<file path="src/rtl/ex_pkg.sv">
// Shared definitions for the execute stage: ALU op codes, forward selects,
// EX_MEM field positions (also used by the memory stage) and multiplier states.
package ex_pkg;

   typedef enum logic [3:0] {
      OP_ADD  = 4'd0,
      OP_SUB  = 4'd1,
      OP_AND  = 4'd2,
      OP_OR   = 4'd3,
      OP_XOR  = 4'd4,
      OP_NOR  = 4'd5,
      OP_SLL  = 4'd6,
      OP_SRL  = 4'd7,
      OP_SRA  = 4'd8,
      OP_SLT  = 4'd9,
      OP_SLTU = 4'd10,
      OP_LUI  = 4'd11,
      OP_MUL  = 4'd12
   } alu_op_e;

   localparam logic [1:0] FWD_REG = 2'b00;
   localparam logic [1:0] FWD_MEM = 2'b01;
   localparam logic [1:0] FWD_WB  = 2'b10;

   localparam int EXM_W            = 74;
   localparam int EXM_STORE_LSB    = 0;
   localparam int EXM_ALU_LSB      = 32;
   localparam int EXM_WREG_LSB     = 64;
   localparam int EXM_MEMREAD      = 69;
   localparam int EXM_MEMWRITE     = 70;
   localparam int EXM_REGWRITE     = 71;
   localparam int EXM_MEMTOREG_LSB = 72;

   typedef enum logic [1:0] {
      MS_IDLE = 2'd0,
      MS_BUSY = 2'd1,
      MS_DONE = 2'd2
   } mul_state_e;

endpackage

</file>
<file path="src/rtl/ex_multiplier.sv">
// Iterative shift-add multiplier: one partial product per cycle, DATA_W cycles,
// then a single DONE cycle in which the product is valid.
module ex_multiplier
   import ex_pkg::*;
#(
   parameter int DATA_W = 32
) (
   input  logic              clk,
   input  logic              reset,
   input  logic              i_start,
   input  logic              i_abort,
   input  logic [DATA_W-1:0] i_multiplicand,
   input  logic [DATA_W-1:0] i_multiplier,
   output logic              o_busy,
   output logic              o_done,
   output logic [DATA_W-1:0] o_product,
   output mul_state_e        o_state
);

   localparam int CNT_W = $clog2(DATA_W);
   localparam logic [CNT_W-1:0] CNT_LAST = CNT_W'(DATA_W - 1);

   mul_state_e        r_state;
   logic [CNT_W-1:0]  r_cnt;
   logic [DATA_W-1:0] r_mcand;
   logic [DATA_W-1:0] r_mplier;
   logic [DATA_W-1:0] r_acc;

   always_ff @(posedge clk) begin
      if (reset) begin
         r_state  <= MS_IDLE;
         r_cnt    <= '0;
         r_mcand  <= '0;
         r_mplier <= '0;
         r_acc    <= '0;
      end else begin
         case (r_state)
            MS_IDLE: begin
               if (i_start) begin
                  r_mcand  <= i_multiplicand;
                  r_mplier <= i_multiplier;
                  r_acc    <= '0;
                  r_cnt    <= '0;
                  r_state  <= MS_BUSY;
               end
            end
            MS_BUSY: begin
               if (i_abort) begin
                  r_cnt   <= '0;
                  r_state <= MS_IDLE;
               end else begin
                  if (r_mplier[0]) r_acc <= r_acc + r_mcand;
                  r_mcand  <= r_mcand << 1;
                  r_mplier <= r_mplier >> 1;
                  r_cnt    <= r_cnt + 1'b1;
                  if (r_cnt == CNT_LAST) r_state <= MS_DONE;
               end
            end
            default: begin
               // DONE (or an abort during DONE) always returns to IDLE.
               r_cnt   <= '0;
               r_state <= MS_IDLE;
            end
         endcase
      end
   end

   assign o_busy    = (r_state == MS_BUSY);
   assign o_done    = (r_state == MS_DONE);
   assign o_product = r_acc;
   assign o_state   = r_state;

endmodule

</file>
<file path="src/rtl/ex_stage.sv">
// Execute stage: operand forwarding, single-cycle ALU, iterative MUL with
// upstream stall, and the EX_MEM pipeline register.
module ex_stage
   import ex_pkg::*;
#(
   parameter int DATA_W = 32,
   parameter int REG_W  = 5
) (
   input  logic              clk,
   input  logic              reset,
   input  logic              EX_Valid,
   input  logic [3:0]        EX_ALUOp,
   input  logic [DATA_W-1:0] EX_RegA,
   input  logic [DATA_W-1:0] EX_RegB,
   input  logic [DATA_W-1:0] EX_Imm,
   input  logic              EX_ALUSrc,
   input  logic [4:0]        EX_Shamt,
   input  logic              EX_ShiftVar,
   input  logic [1:0]        EX_ForwardA,
   input  logic [1:0]        EX_ForwardB,
   input  logic [DATA_W-1:0] EX_WBData,
   input  logic              EX_Flush,
   input  logic              EX_MemWrite,
   input  logic              EX_MemRead,
   input  logic              EX_RegWrite,
   input  logic [1:0]        EX_MemtoReg,
   input  logic [REG_W-1:0]  EX_WriteRegister,
   output logic              EX_Stall,
   output logic [EXM_W-1:0]  EX_MEM
);

   logic [EXM_W-1:0]  r_ex_mem;
   logic [DATA_W-1:0] w_op_a;
   logic [DATA_W-1:0] w_fwd_b;
   logic [DATA_W-1:0] w_op_b;
   logic [4:0]        w_sh;
   logic [DATA_W-1:0] w_alu;
   logic [DATA_W-1:0] w_result;
   logic [EXM_W-1:0]  w_ex_mem_next;
   logic              w_is_mul;
   logic              w_start;
   logic              w_bubble;
   logic              w_mul_busy;
   logic              w_mul_done;
   logic [DATA_W-1:0] w_mul_product;
   mul_state_e        w_mul_state;

   always_comb begin
      w_op_a = EX_RegA;
      case (EX_ForwardA)
         FWD_MEM: w_op_a = r_ex_mem[EXM_ALU_LSB +: DATA_W];
         FWD_WB:  w_op_a = EX_WBData;
         default: w_op_a = EX_RegA;
      endcase
      w_fwd_b = EX_RegB;
      case (EX_ForwardB)
         FWD_MEM: w_fwd_b = r_ex_mem[EXM_ALU_LSB +: DATA_W];
         FWD_WB:  w_fwd_b = EX_WBData;
         default: w_fwd_b = EX_RegB;
      endcase
   end

   assign w_op_b = EX_ALUSrc ? EX_Imm : w_fwd_b;
   assign w_sh   = EX_ShiftVar ? w_op_a[4:0] : EX_Shamt;

   always_comb begin
      w_alu = '0;
      case (EX_ALUOp)
         OP_ADD:  w_alu = w_op_a + w_op_b;
         OP_SUB:  w_alu = w_op_a - w_op_b;
         OP_AND:  w_alu = w_op_a & w_op_b;
         OP_OR:   w_alu = w_op_a | w_op_b;
         OP_XOR:  w_alu = w_op_a ^ w_op_b;
         OP_NOR:  w_alu = ~(w_op_a | w_op_b);
         OP_SLL:  w_alu = w_op_b << w_sh;
         OP_SRL:  w_alu = w_op_b >> w_sh;
         OP_SRA:  w_alu = $signed(w_op_b) >>> w_sh;
         OP_SLT:  w_alu = {{(DATA_W-1){1'b0}}, $signed(w_op_a) < $signed(w_op_b)};
         OP_SLTU: w_alu = {{(DATA_W-1){1'b0}}, w_op_a < w_op_b};
         OP_LUI:  w_alu = {w_op_b[15:0], 16'h0000};
         default: w_alu = '0;
      endcase
   end

   assign w_is_mul = (EX_ALUOp == OP_MUL);
   assign w_start  = (w_mul_state == MS_IDLE) & EX_Valid & w_is_mul & ~EX_Flush & ~reset;

   ex_multiplier #(.DATA_W(DATA_W)) u_mul (
      .clk            (clk),
      .reset          (reset),
      .i_start        (w_start),
      .i_abort        (EX_Flush),
      .i_multiplicand (w_op_a),
      .i_multiplier   (w_op_b),
      .o_busy         (w_mul_busy),
      .o_done         (w_mul_done),
      .o_product      (w_mul_product),
      .o_state        (w_mul_state)
   );

   // A MUL only reaches EX_MEM in its DONE cycle; every earlier cycle is a bubble.
   assign w_bubble = ~EX_Valid | EX_Flush | w_mul_busy | (w_is_mul & ~w_mul_done);
   assign w_result = w_is_mul ? w_mul_product : w_alu;

   assign w_ex_mem_next = {EX_MemtoReg,
                           EX_RegWrite & (EX_WriteRegister != '0),
                           EX_MemWrite,
                           EX_MemRead,
                           EX_WriteRegister,
                           w_result,
                           w_fwd_b};

   always_ff @(posedge clk) begin
      if (reset) begin
         r_ex_mem <= '0;
      end else if (w_bubble) begin
         r_ex_mem <= '0;
      end else begin
         r_ex_mem <= w_ex_mem_next;
      end
   end

   assign EX_Stall = ~reset & (w_start | (w_mul_busy & ~EX_Flush));
   assign EX_MEM   = r_ex_mem;

endmodule

</file>
<file path="config.mk">
export PLATFORM = ihp-sg13g2
export DESIGN_NAME = ex_stage
export DESIGN_NICKNAME = d
export VERILOG_FILES = /design/src/rtl/ex_pkg.sv /design/src/rtl/ex_multiplier.sv /design/src/rtl/ex_stage.sv
export SDC_FILE = /design/constraint.sdc
export NUM_CORES = 1
export LEC_CHECK = 0
export ABC_AREA = 1
export ABC_CLOCK_PERIOD_IN_PS = 4250
export BUFFER_PORTS_ARGS = -buffer_cell sg13g2_buf_2
export CAP_MARGIN = 10
export CORE_AREA = 20 20 316 201
export DETAILED_ROUTE_END_ITERATION = 7
export DIE_AREA = 0 0 336 221
export GPL_TIMING_DRIVEN = 0
export PLACE_DENSITY = 0.83
export SYNTH_ARGS = -nofsm -noshare
export SYNTH_HDL_FRONTEND = slang
export SYNTH_SLANG_ARGS = --single-unit
</file>
<file path="constraint.sdc">
create_clock -name clk -period 4.25 [get_ports clk]
set_input_delay 0.425 -clock clk [delete_from_list [all_inputs] [get_ports clk]]
set_output_delay 0.425 -clock clk [all_outputs]
set_load 0.01 [all_outputs]
</file>
==> results.md, run 1 <==
- Failing checks: fanout limit, setup timing
- Drt total wl: 117000 um
- DRC Markers: 0
- Non-filler cells, final: 3426
- Starting Density: 0.603
- Via/cell ratio: 6.80
- Worst Tran Pin Value: 0.450 ns
- Drt initial violations: 2376
- Clock tree from TritonCTS: done
- Area grow syn2layout: 21.2%
- VDD IR-drop max: 4.62 mV
- Synth area leader: dfrbpq_1
- Initial antenna violation count: 0
- Worst slew margin: 0.820
- Port Buffers: 226
- Cells after Synth: 2812
- Clk_skew: 0.00662 ns
- Most frequent cells in the layout: 504 x nand2_1, 370 x nor2_1, 344 x inv_1
- Tot GR Track Use: 0.201
- Final Core Density: 0.731
- Tapcells: 0
- Layout Nets: 3570
- Crit path time final: 4.28 ns
- RSZ-0062 raised after global routing: false
- PwrDens: 158 nW/um^2
- Routed Antenna Nets: 0
- Placed cells: 3359
- Via count: 23305
- Wire length of the first global-routing pass: 166000 um
- Setup crit start kind: input port
- Critical Path Max Stage Delay: 0.32 ns
- Post-synthesis cell area: 31700 um^2
- Crit Path Class: in2reg
- Required time worst endpoint: 4.44 ns
- H-Tree Depth: 5
- Yosys top cell area share: 0.274
- Rows: 47
- Post-DP HPWL: 99300 um
- Ant diodes: 0
- Cts bufs inserted: 49
- TritonRoute pass-1 iters: 5
- Final worst setup slack: -0.0286 ns
- Core Region: 52500 um^2
- Commonest non-fill, non-tap cell in the layout: nand2_1
- CTS Root Cell: buf_16
- Max-fanout violation count: 1
- Most used cell, CP: buf_1
- Final Max Slew Viols: 0
- Status: finished with violations
- Placer Congestion: 0.810
- Layout cell share with drive strength beyond 1: 0.137
- CTS Sinks: 177
- Wire length per cell: 34.2 um
- Crit path capture type: register
- Largest net degree at the start of global routing: 17
- Hold buffers post-CTS: 0
- Die area: 74300 um^2
- Hold Path Class: in2reg
- Die Y-Extent: 221 um
- Placed Area: 36000 um^2
- Yosys cell types: 37
- Sequential element share of the synthesized area: 0.274
- Yosys reg bits: 177
- YS warnings: 1
- Syn avg cell area: 11.3 um^2
- Die span in x: 336 um
- Final setup fails: 1
- Clock tree buffer depth: 3
- Post-route design area: 38400 um^2
- Final period utilization: 1.01
- CP Buf/Inv Count: 19
- Synth area leaders: dfrbpq_1 27%, nand2_1 12%, nor2_1 8.5%
- Crit path DAT: 4.47 ns
- Setup_tns: -0.0286 ns
- I/O pin total: 232
- Clock Pin Slew Worst Setup and Hold Paths: 0.02 ns
- Final hold vios: 0
- Crit Path Max Fanout: 8
- Via count of the first global-routing pass: 22385
- Pre-CTS worst setup slack: -0.369 ns
- Max-cap violations: 0
- Pleak: 1110 nW
- Total grt overflow: 0
- Top Family by Delay on Critical Path: buffers and inverters
- Skew-Pair Late Insertion Delay: 0.31 ns
- F_max: 234 MHz
- CP max-delay cell: nand4_1
==> cells in the mapped netlist <==
master,n
a21o_1,53
a21o_2,1
a21oi_1,278
a21oi_2,4
a221oi_1,131
a22oi_1,62
and2_1,15
and3_1,5
and4_1,3
buf_1,147
buf_16,4
buf_2,2
buf_4,17
buf_8,18
dfrbpq_1,177
dlygate4sd2_1,1
inv_1,329
inv_2,13
inv_4,4
mux2_1,9
nand2_1,504
nand2_2,83
nand2b_1,69
nand2b_2,9
nand3_1,146
nand3b_1,28
nand4_1,19
nor2_1,370
nor2_2,31
nor2b_1,35
nor3_1,27
nor4_1,14
o21ai_1,190
or3_1,1
tiehi,1
xnor2_1,8
xor2_1,4
==> cell type report <==
type | count | area [um^2]
clock inverter | 15 | 81.6
clock buffer | 49 | 2220
fill | 2646 | 14100
sequential | 177 | 8670
multi-input combinational | 2099 | 19100
timing repair buffer | 374 | 3140
inverter | 346 | 1930
buffer | 189 | 1950
tie | 177 | 1280
==> flip-flops by register name, indices dropped and copies added, names as in the netlist <==
signal	flops
u_mul.r_cnt	5
u_mul.r_mcand	32
EX_MEM	74
u_mul.o_state	2
u_mul.r_mplier	32
u_mul.o_product	32
==> layer usage <==
metal	wire [um]	vias to the layer above	track usage	part of all wire
Metal5	10600	-	0.0540	0.090
Metal4	12400	557	0.0243	0.11
Metal3	52600	2092	0.343	0.45
Metal2	41600	10129	0.382	0.36
Metal1	-	10527	-	-
==> cell families (layout without fill, tap and decap cells) <==
family | after synthesis | count (layout) | share of synthesized area
multiplexers | 9 | 9 | 0.00516
XOR/XNOR | 12 | 12 | 0.00550
AO/OA/AOI/OAI | 719 | 719 | 0.239
flip-flops | 177 | 177 | 0.274
other | 1 | 177 | 0.000229
buffers and inverters | 535 | 973 | 0.123
AND/OR/NAND/NOR | 1359 | 1359 | 0.354
==> stage by stage <==
stage	hold slack, ns	power, W
final	0.277	0.00605
after CTS	0.248	0.00595
after floorplan	0.277	0.00312
after global placement	0.289	0.00349
after global routing	0.244	0.00617
after detailed placement	0.295	0.00357
==> path summary, 6_finish.rpt <==
kind | start | slack [ns] | endpoint | depth (start not counted)
hold reg to reg | u_mul.r_cnt[1] | 0.31 | u_mul.r_cnt[1] | 2
setup / recovery | EX_ALUSrc | -0.03 | EX_MEM[62] | 29
hold / removal | EX_MemRead | 0.28 | EX_MEM[69] | 2
setup reg to reg | EX_MEM[33] | 0.27 | EX_MEM[32] | 46
==> repair_timing <==
action	CTS	global route
pin swaps	0	3
resized for setup	1	6
setup buffers	0	3
setup endpoints to repair	1	13
==> worst register-to-register path: cells and delay by family, from the launching register on <==
family | cells | stage delay [ns]
AND/OR/NAND/NOR | 40 | 3.09
AO/OA/AOI/OAI | 3 | 0.35
buffers and inverters | 3 | 0.22
flip-flops | 1 | 0.19
==> where the power goes <==
part / switching (W) / total, W / internal (W)
logic: 0.000932 / 0.00135 / 0.000417
registers: 0.00000785 / 0.00230 / 0.00229
clock network: 0.000721 / 0.00240 / 0.00168
Power figures use the tool's default switching activity.
==> inputs of run 2 (changes only) <==
==> constraint.sdc (replaced) <==
create_clock -name clk -period 4.25 [get_ports clk]
set_input_delay 0 -clock clk [delete_from_list [all_inputs] [get_ports clk]]
set_output_delay 0 -clock clk [all_outputs]
set_load 0.01 [all_outputs]
==> results.md, run 2 (synthesis gave the netlist of run 1 again) <==
- NetSw: 0.00167 W
- Max FFs per register: 74
- Final period utilization: 1.01
- VDD IR-drop max: 4.63 mV
- Worst slew margin: 0.810
- Crit path capture type: register
- Wire length of the first global-routing pass: 171000 um
- I/O pin total: 232
- Crit path DAT: 4.46 ns
- Drt total wl: 120000 um
- Starting Density: 0.603
- Die span in x: 336 um
- Failing checks: fanout limit, setup timing
- Crit path time final: 4.27 ns
- Ant diodes: 0
- Critical Path Max Stage Delay: 0.36 ns
- Clock Pin Slew Worst Setup and Hold Paths: 0.02 ns
- Final hold vios: 0
- Placed cells: 3359
- Crit Path Max Fanout: 8
- Required time worst endpoint: 4.44 ns
- Most used cell, CP: buf_1
- Sw Share: 0.273
- Worst hold path depth: 3
- Tapcells: 0
- Drt initial violations: 2423
- Skew-Pair Late Insertion Delay: 0.31 ns
- CTS Sinks: 177
- Clock tree buffer depth: 3
- Die area: 74300 um^2
- Wire length per cell: 34.4 um
- Worst Tran Pin Value: 0.476 ns
- Port Buffers: 226
- CP Depth: 29
- Setup crit start kind: input port
- CTS Root Cell: buf_16
- Via count of the first global-routing pass: 22799
- CP max-delay cell: nand4_1
- Non-filler cells, final: 3498
- Commonest non-fill, non-tap cell in the layout: nand2_1
- P_int: 0.00444 W
- Most frequent cells in the layout: 504 x nand2_1, 370 x nor2_1, 344 x inv_1
- Placer Congestion: 0.810
- Routed Antenna Nets: 0
- Layout Nets: 3642
- Setup_tns: -0.0218 ns
- Status: finished with violations
- Post-CTS sizing: 0
- TritonRoute pass-1 iters: 7
- H-Tree Depth: 5
- Rows: 47
- Max-fanout violation count: 1
- Pleak: 1060 nW
- Final Max Slew Viols: 0
- Total grt overflow: 0
- Via/cell ratio: 6.86
- CP Buf/Inv Count: 19
- Worst reg2reg path depth: 46
- Max-cap violations: 0
- Clock network fraction of design power: 0.393
- Clk_skew: 0.00649 ns
- F_max: 234 MHz
- Initial antenna violation count: 0
- Die Y-Extent: 221 um
- Combinational Power Share: 0.231
- Core Region: 52500 um^2
- DRC Markers: 0
- Via count: 23992
- Final setup fails: 1
- Placed Area: 36000 um^2
- Top Family by Delay on Critical Path: buffers and inverters
- Part of the power in registers: 0.377
- Min Hold Slack: 0.0551 ns
- Hold Path Class: in2reg
- Layout cell share with drive strength beyond 1: 0.132
- Clock tree from TritonCTS: done
- Largest net degree at the start of global routing: 17
- Post-CTS Setup Bufs: 0
- RSZ-0062 raised after global routing: false
- Final worst setup slack: -0.0218 ns
- Crit Path Class: in2reg
- Area grow syn2layout: 25.0%
- Post-route design area: 39600 um^2
- Tot GR Track Use: 0.206
- PwrDens: 154 nW/um^2
- Cts bufs inserted: 49
- Pre-CTS worst setup slack: 0.0561 ns
- Post-DP HPWL: 99300 um
run 2: stage by stage:
stage	utilization	power [W]
after floorplan	-	0.00312
after global placement	0.666	0.00349
after detailed placement	0.686	0.00357
after CTS	0.753	0.00601
after global routing	0.753	0.00623
final	0.753	0.00611
run 2: timing repair:
item                       in CTS  in global routing
hold buffers                   74                  1
hold endpoints to repair       44                  1
setup endpoints to repair       0                  0
run 2: tightest hold or removal path, cell delays in order:
cell and delay, ns:
buf_2 0.07, a221oi_1 0.14, nor2_1 0.07
run 2: final cells by class:
type / instances / area [um^2]
Inverter: 346 / 1930
Timing Repair Buffer: 446 / 4330
Multi-Input combinational cell: 2099 / 19100
Fill cell: 2530 / 13000
Sequential cell: 177 / 8670
Buffer: 189 / 1950
Clock buffer: 49 / 2220
Tie cell: 177 / 1280
Clock inverter: 15 / 81.6
run 2: layer usage:
metal	track usage	vias up	wire, um	part of all wire
Metal3	0.346	2302	53100	0.44
Metal1	-	10676	-	-
Metal4	0.0283	585	13800	0.11
Metal2	0.398	10429	42600	0.35
Metal5	0.0541	-	10700	0.089
run 2: power groups by stage:
stage	clock, W	sequential, W	combinational (W)
after detailed placement	0	0.00232	0.00125
final	0.00240	0.00230	0.00141
after global routing	0.00247	0.00230	0.00146
after global placement	0	0.00232	0.00117
after floorplan	0	0.00232	0.000802
after CTS	0.00239	0.00230	0.00131
run 2: path summary, 6_finish.rpt:
path                           from           endpoint  slack [ns]
setup / recovery          EX_ALUSrc         EX_MEM[62]       -0.02
setup reg to reg         EX_MEM[33]         EX_MEM[32]        0.29
hold reg to reg   u_mul.r_mplier[6]  u_mul.r_mplier[6]        0.31
hold / removal         EX_WBData[4]          EX_MEM[4]        0.06
